--- src/rtl/student_logic16_seq_if.sv ---
// Valid/ready bundle for the sliced bitwise logic unit.
// master drives operands and consumes results; slave is the unit.
interface student_logic16_seq_if #(
  parameter int WIDTH = 16
);
  logic             in_valid;
  logic             in_ready;
  logic [WIDTH-1:0] a;
  logic [WIDTH-1:0] b;
  logic [1:0]       op;
  logic             out_valid;
  logic             out_ready;
  logic [WIDTH-1:0] out;
  logic             any;
  logic             all;

  modport master (
    output in_valid, a, b, op, out_ready,
    input  in_ready, out_valid, out, any, all
  );

  modport slave (
    input  in_valid, a, b, op, out_ready,
    output in_ready, out_valid, out, any, all
  );
endinterface

--- src/rtl/student_logic16_seq.sv ---
// Multi-cycle AND/OR/XOR/NOT unit, SLICE bits per cycle, LSB first.
// Result and reduce flags only update when the last slice lands.
module student_logic16_seq #(
  parameter int WIDTH = 16,
  parameter int SLICE = 4
) (
  input  logic                 clk,
  input  logic                 rst_n,
  student_logic16_seq_if.slave bus
);

  localparam int N  = (SLICE > 0) ? WIDTH / SLICE : 1;
  localparam int CW = (N > 1) ? $clog2(N) : 1;
  localparam logic [CW-1:0] LAST = CW'(N - 1);

  generate
    if (SLICE == 0) begin : g_chk_zero
      $error("SLICE must be non-zero");
    end else if (WIDTH % SLICE != 0) begin : g_chk_mod
      $error("WIDTH must be a multiple of SLICE");
    end
  endgenerate

  typedef enum logic [1:0] {
    S_IDLE,
    S_RUN,
    S_DONE
  } state_t;

  state_t r_state;
  state_t w_next;

  logic [WIDTH-1:0] r_a;
  logic [WIDTH-1:0] r_b;
  logic [1:0]       r_op;
  logic [CW-1:0]    r_cnt;
  logic [WIDTH-1:0] r_acc;
  logic [WIDTH-1:0] r_out;
  logic             r_any;
  logic             r_all;

  logic             w_accept;
  logic             w_last;
  logic [31:0]      w_base;
  logic [SLICE-1:0] w_sa;
  logic [SLICE-1:0] w_sb;
  logic [SLICE-1:0] w_sr;
  logic [WIDTH-1:0] w_acc;

  assign w_accept = bus.in_valid && (r_state == S_IDLE);
  assign w_last   = (r_cnt == LAST);
  assign w_base   = 32'(r_cnt) * 32'(SLICE);
  assign w_sa     = r_a[w_base +: SLICE];
  assign w_sb     = r_b[w_base +: SLICE];

  always_comb begin
    w_sr = '0;
    unique case (r_op)
      2'b00: w_sr = w_sa & w_sb;
      2'b01: w_sr = w_sa | w_sb;
      2'b10: w_sr = w_sa ^ w_sb;
      2'b11: w_sr = ~w_sa;
      default: w_sr = '0;
    endcase
  end

  // Accumulator with the current slice merged in; final edge commits it.
  always_comb begin
    w_acc = r_acc;
    w_acc[w_base +: SLICE] = w_sr;
  end

  always_ff @(posedge clk or negedge rst_n) begin
    if (!rst_n) begin
      r_state <= S_IDLE;
    end else begin
      r_state <= w_next;
    end
  end

  always_comb begin
    w_next = r_state;
    unique case (r_state)
      S_IDLE:  if (bus.in_valid)  w_next = S_RUN;
      S_RUN:   if (w_last)        w_next = S_DONE;
      S_DONE:  if (bus.out_ready) w_next = S_IDLE;
      default: w_next = S_IDLE;
    endcase
  end

  always_ff @(posedge clk or negedge rst_n) begin
    if (!rst_n) begin
      r_a   <= '0;
      r_b   <= '0;
      r_op  <= '0;
      r_cnt <= '0;
      r_acc <= '0;
      r_out <= '0;
      r_any <= 1'b0;
      r_all <= 1'b0;
    end else if (w_accept) begin
      r_a   <= bus.a;
      r_b   <= bus.b;
      r_op  <= bus.op;
      r_cnt <= '0;
      r_acc <= '0;
    end else if (r_state == S_RUN) begin
      r_acc <= w_acc;
      r_cnt <= r_cnt + 1'b1;
      if (w_last) begin
        r_out <= w_acc;
        r_any <= |w_acc;
        r_all <= &w_acc;
      end
    end
  end

  assign bus.in_ready  = (r_state == S_IDLE);
  assign bus.out_valid = (r_state == S_DONE);
  assign bus.out       = r_out;
  assign bus.any       = r_any;
  assign bus.all       = r_all;

endmodule
--- src/flat_wrapper.sv ---
// flat-port wrapper written by rule: the top's interface ports become plain ports
module student_logic16_seq_flat 
#(
  parameter int WIDTH = 16,
  parameter int SLICE = 4
)
  (clk, rst_n, bus_in_valid, bus_a, bus_b, bus_op, bus_out_ready, bus_in_ready, bus_out_valid, bus_out, bus_any, bus_all);
  student_logic16_seq_if #(.WIDTH(WIDTH)) bus_i ();
  input  logic clk;
  input  logic rst_n;
  input wire logic [$bits(bus_i.in_valid)-1:0] bus_in_valid;
  input wire logic [$bits(bus_i.a)-1:0] bus_a;
  input wire logic [$bits(bus_i.b)-1:0] bus_b;
  input wire logic [$bits(bus_i.op)-1:0] bus_op;
  input wire logic [$bits(bus_i.out_ready)-1:0] bus_out_ready;
  output wire logic [$bits(bus_i.in_ready)-1:0] bus_in_ready;
  output wire logic [$bits(bus_i.out_valid)-1:0] bus_out_valid;
  output wire logic [$bits(bus_i.out)-1:0] bus_out;
  output wire logic [$bits(bus_i.any)-1:0] bus_any;
  output wire logic [$bits(bus_i.all)-1:0] bus_all;
  assign bus_i.in_valid = bus_in_valid;
  assign bus_i.a = bus_a;
  assign bus_i.b = bus_b;
  assign bus_i.op = bus_op;
  assign bus_i.out_ready = bus_out_ready;
  assign bus_in_ready = bus_i.in_ready;
  assign bus_out_valid = bus_i.out_valid;
  assign bus_out = bus_i.out;
  assign bus_any = bus_i.any;
  assign bus_all = bus_i.all;
  student_logic16_seq #(.WIDTH(WIDTH), .SLICE(SLICE)) u_core (.clk(clk), .rst_n(rst_n), .bus(bus_i));
endmodule
--- config.mk ---
export PLATFORM = asap7
export DESIGN_NAME = student_logic16_seq_flat
export DESIGN_NICKNAME = d
export VERILOG_FILES = /design/src/rtl/student_logic16_seq_if.sv /design/src/rtl/student_logic16_seq.sv /design/src/flat_wrapper.sv
export SDC_FILE = /design/constraint.sdc
export NUM_CORES = 1
export LEC_CHECK = 0
export BUFFER_PORTS_ARGS = -buffer_cell BUFx4_ASAP7_75t_R
export CAP_MARGIN = 30
export CORE_MARGIN = 1.5
export CORE_UTILIZATION = 58
export CORNER = BC
export DETAILED_ROUTE_END_ITERATION = 6
export PLACE_DENSITY = 0.81
export SYNTH_ARGS = -nofsm -noshare
export SYNTH_HDL_FRONTEND = slang
export SYNTH_SLANG_ARGS = --single-unit
--- constraint.sdc ---
# times in ps, capacitances in fF
create_clock -name clk -period 275 [get_ports clk]
set_input_delay 13.75 -clock clk [delete_from_list [all_inputs] [get_ports clk]]
set_output_delay 13.75 -clock clk [all_outputs]
set_load 2 [all_outputs]
# After elaboration in Yosys (flattened, before gate mapping)
# Index checks and enable logic that the tools add are counted.
# op_classes
bitwise_logic,5
n_eq_ne,9
muxes,10
shifts,4
n_reduce_logical,8
add_sub_neg,2
# ops
operator,count
negator 4 -> 34 bit,1
variable shift 4 x 34 -> 16 bit (first input constant),1
variable part select 4 x 34 -> 16 bit,1
two-way mux 16 bit,2
variable part select 16 x 5 -> 4 bit,2
bitwise mux 16 bit,1
case mux 4 bit (4 select lines),1
AND reduction 16 bit,1
OR reduction 16 bit,1
two-way mux 2 bit,5
equality test 2 bit (second input constant),4
case mux 2 bit (3 select lines),1
AND reduction 3 bit,2
bitwise AND 4 bit,1
equality test 2 x 1 -> 1 bit (second input constant),2
logical NOT 2 bit,2
inequality test 2 bit (second input constant),2
inverter 4 bit,1
OR 4 bit,1
bitwise XOR 4 bit,1
adder 2 x 1 -> 2 bit (second input constant),1
inequality test 2 x 1 -> 1 bit (second input constant),1
nonzero test 2 bit,1
logical AND 1 bit,1
inverter 1 bit,1
# totals
ff_bits,72
wordCells,47
output_inout_bits,20

# Longest topological paths before layout
# logic_depth
depth_word,7
depth_mapped,9
depth_no_buf,8

# Worst setup path before layout
# No wires, ideal clock.
# synth_timing
path_kind,register to register
from,register u_core.r_cnt[0]
to,register u_core.r_any (netlist: u_core.bus.any)
path_stages_with_launch,9
path_slack_ps,10.2
arrival_ps,259.2
cell_sequence,DFFASRHQNx1 -> BUFx3 -> OA211x2 -> OR5x1 -> AND3x1 -> AO32x1 -> OR4x1 -> OR5x1 -> OA31x2
# synth_between
elab_chain_cells,6
elab_cells_between_ends,14
cone_classes,add/sub (1); eq/ne (1); shift (4); mux (2); bitwise (4); reduce/logical (2)
# synth_lines
element,line_no,rtl
"start, declared",student_logic16_seq.sv:36,logic [CW-1:0] r_cnt;
"start signal, assigned",student_logic16_seq.sv:109,r_cnt <= r_cnt + 1'b1;
"variable part select 16 x 5 -> 4 bit, on equally long branches","student_logic16_seq.sv:53, student_logic16_seq.sv:54",
bitwise XOR 4 bit (tied with other cells),student_logic16_seq.sv:61,2'b10: w_sr = w_sa ^ w_sb;
case mux 4 bit (4 select lines),student_logic16_seq.sv:58,unique case (r_op)
variable part select 4 x 34 -> 16 bit,student_logic16_seq.sv:70,w_acc[w_base +: SLICE] = w_sr;
bitwise mux 16 bit,student_logic16_seq.sv:70,
OR reduction 16 bit,student_logic16_seq.sv:112,r_any <= |w_acc;
"end signal, assigned",student_logic16_seq.sv:112,
"end, declared",student_logic16_seq.sv:39,logic r_any;
# Parallel ways exist; a longest one is shown, timed or not.
# A chain may end at the register's enable or synchronous reset.

# Worst setup path in the final report
# Ends and elaborated chain as after synthesis.

==> results.cfg <==
[hold_path]
hp-start = bus_a[6]
holdPathStages = 4
whs_endpoint = u_core.r_a[6]$_DFFE_PN0P_
timing.hold.worst.class = in2reg

[synth]
syn_area_per_cell_um2 = 0.140
synthCells = 405
synth_top_area_share_pct = 48.1
synthSimpleGateAreaFrac_pct = 21.1
synthXorXnorAreaFrac_pct = 0
synth.area.top_cells = DFFASRHQNx1, AO21x1, NOR2x1, NAND2x1, OA21x2
synth-adder-area-share_pct = 0.231
synth_seq_cells = 72
netlist_area_um2 = 56.8
synth_comb_area_leader = compound AO/OA/AOI/OAI gates
yosysTopAreaCell = DFFASRHQNx1
synth_compound_area_share_pct = 23.8
yosys.cell_types.count = 27
ys_warn_count = 1
synth_ff_type = DFFASRHQNx1
async_reset_ff_share_pct = 100
ys_seq_area_share_pct = 48.1

[die]
die_h_um = 12.9
fp.coreArea_um2 = 95.5
die-area_um2 = 166
initial_core_util_pct = 59.4
io_pins = 58
row_count = 36
die_w_um = 12.9

[routing]
drc = 0
vias = 4494
firstDrtPassIters = 4
drtIter0Drc = 119
viasPerCell = 6.51
routedWlPerCell_um = 1.76
ant_nets = 0
routed_wl_um = 1210

[status]
status = completed

[power]
vdd_drop_max_mv = 11.6
power.density_nw_per_um2 = 36600
p_leak_nw = 37.3
p_total_mw = 2.75

[timing]
worst-slew-pin-transition_ps = 158
hold_viol_final = 0
min_period_over_period_pct = 99.0
setup_tns_ps = 0
maxSlewViolCount = 0
fin_skew_ps = 4.69
finalSetupViolCount = 0
max_freq_ghz = 3.67
period_minus_slack_ps = 272
rsz0062_at_grt = false
relSlewSlack_pct = 50.5

[clock_network]
cts_tree = done
cts.sinks = 72
clk_latency_ps = 47
cts_buffer_depth = 2
path_clk_slew_ps = 27
cts_buffers = 9
htree_levels = 3
cts_root_buf = BUFx2

[setup_path]
r2r-start = u_core.r_cnt[0]$_DFFE_PN0P_
worstSetupPathType = reg2reg
endpoint_kind = register
worstPathArrival_ps = 314
rrSetupSlack_ps = 3
crit_required_ps = 317
crit_fanout = 9
worst_r2r_path_depth = 9
start_kind = register
worst_r2r_endpoint = u_core.bus.any$_DFFE_PN0P_

[final_layout]
nets = 652
drive_gt1_share_pct = 38.0
syn_to_final_growth_pct = 32.3
diodes = 0

[placed_design]
routabilityCongestion = 0.564
dp_hpwl_um = 796
port_buffers = 57

[global_route]
grt-ovfl-total = 0
grt_pass1_wl_um = 1950
track_usage_pct = 8.90
m3_usage_pct = 19.5
grt_pass1_vias = 4278
grt_util_m2_pct = 18.7
gr-usage-m4_pct = 2.27
grt_max_degree = 73
top_usage_layer = M3

[flow_run]
drv_cap = 0
state kept, by name (all words and copies together), names as in the netlist:
register        count
u_core.r_cnt        2
u_core.bus.out     16
u_core.r_op         2
u_core.r_a         16
u_core.r_b         16
u_core.r_state      2
u_core.bus.all      1
u_core.r_acc       16
u_core.bus.any      1
worst max-delay path by stage:
| stage | start | endpoint | slack (ps) |
|---|---|---|---|
| final | u_core.r_cnt[0]$_DFFE_PN0P_ | u_core.bus.any$_DFFE_PN0P_ | 3 |
| after global routing | u_core.r_cnt[0]$_DFFE_PN0P_ | u_core.bus.any$_DFFE_PN0P_ | 0.6 |
| after CTS | u_core.r_cnt[0]$_DFFE_PN0P_ | u_core.bus.any$_DFFE_PN0P_ | 3 |
| after detailed placement | u_core.r_cnt[0]$_DFFE_PN0P_ | u_core.bus.any$_DFFE_PN0P_ | 8 |
| after global placement | u_core.r_cnt[0]$_DFFE_PN0P_ | u_core.bus.any$_DFFE_PN0P_ | 11 |
| after floorplan | u_core.r_cnt[0]$_DFFE_PN0P_ | u_core.bus.any$_DFFE_PN0P_ | 10 |
where the power goes:
part	leakage [nW]	total, mW	switching (mW)	internal [mW]
Clock	1.32	0.275	0.135	0.140
Sequential	8.33	0.847	0.172	0.675
Combinational	27.7	1.63	0.795	0.831
Total	37.3	2.75	1.10	1.65
metal layers:
metal,routed length [um],part of all wire [%]
M3,661,54
M7,0,0
M2,399,33
M5,41,3.4
M6,0,0
M4,111,9.2
cells in the mapped netlist, types with 3 or more instances:
library cell / instances
OR3x1: 10
OR5x1: 5
NAND2x1: 42
OA211x2: 16
AND4x1: 4
AO32x1: 6
BUFx2: 16
AO21x1: 51
OA22x2: 3
OAI21x1: 20
OR2x2: 3
AND3x1: 5
DFFASRHQNx1: 72
NOR2x1: 44
OR4x1: 5
OA21x2: 33
AND2x2: 11
INVx1: 47
cell type report:
type / instances / area (um^2)
Sequential cell: 72 / 27.3
Multi-Input combinational cell: 264 / 25.7
Fill cell: 465 / 20.4
Timing Repair Buffer: 146 / 13.0
Tie cell: 72 / 3.15
Inverter: 49 / 2.17
Tap cell: 72 / 2.10
Clock buffer: 14 / 1.60
Clock inverter: 1 / 0.0729
worst max-delay path, cell delays in order, from the launching register on:
cell,delay (ps)
DFFASRHQNx1,49
BUFx3,21
BUFx6f,17
OA211x2,29
OR4x1,28
AO21x1,20
AO32x1,27
OR4x1,27
OR5x1,31
OA31x2,18
repair_timing:
item	4_1_cts	5_1_grt
hold buffers	71	1
endpoints found under the hold margin	107	8
setup buffers	0	1
resized for setup	0	9
endpoints found under the setup margin	0	1
through the flow:
| step | std cells | setup slack (ps) | hold slack (ps) | util, % | area, um^2 |
|---|---|---|---|---|---|
| 2_1_floorplan | 476 | 10.2 | -3.15 | - | 59.9 |
| 3_3_place_gp | 599 | 10.6 | 34.0 | 70.7 | 67.6 |
| 3_5_place_dp | 599 | 7.85 | 34.2 | 70.7 | 67.6 |
| 4_1_cts | 685 | 2.89 | 2.37 | 77.9 | 74.4 |
| 5_1_grt | 690 | 0.591 | 3.41 | 78.6 | 75.1 |
| 6_report | 690 | 2.83 | 5.97 | 78.6 | 75.1 |
placed cells by master (no fill, tap or decap), types with 3 or more instances in the layout:
cell type / netlist / layout
AND2x2: 11 / 11
AO32x1: 6 / 6
OAI21x1: 20 / 20
INVx1: 47 / 47
NAND2x1: 42 / 42
AND4x1: 4 / 4
OR4x1: 5 / 5
OA22x2: 3 / 3
OR5x1: 5 / 5
AND3x2: 0 / 3
OR2x2: 3 / 3
BUFx6f: 0 / 6
TIEHIx1: 1 / 72
OA211x2: 16 / 16
BUFx3: 2 / 10
BUFx12: 0 / 3
AO21x1: 51 / 51
OR3x1: 10 / 10
NOR2x1: 44 / 44
BUFx4: 0 / 57
OA21x2: 33 / 33
DFFASRHQNx1: 72 / 72
BUFx2: 16 / 82
kinds of logic (layout without fill, tap and decap cells):
| kind of cell | count (synthesis) | in the layout |
|---|---|---|
| AOI/OAI and AO/OA | 131 | 131 |
| adders and majority gates | 1 | 1 |
| buffers and inverters | 68 | 210 |
| DFF | 72 | 72 |
| other | 1 | 72 |
| and+or+nand+nor | 132 | 132 |
Power figures use the tool's default switching activity.
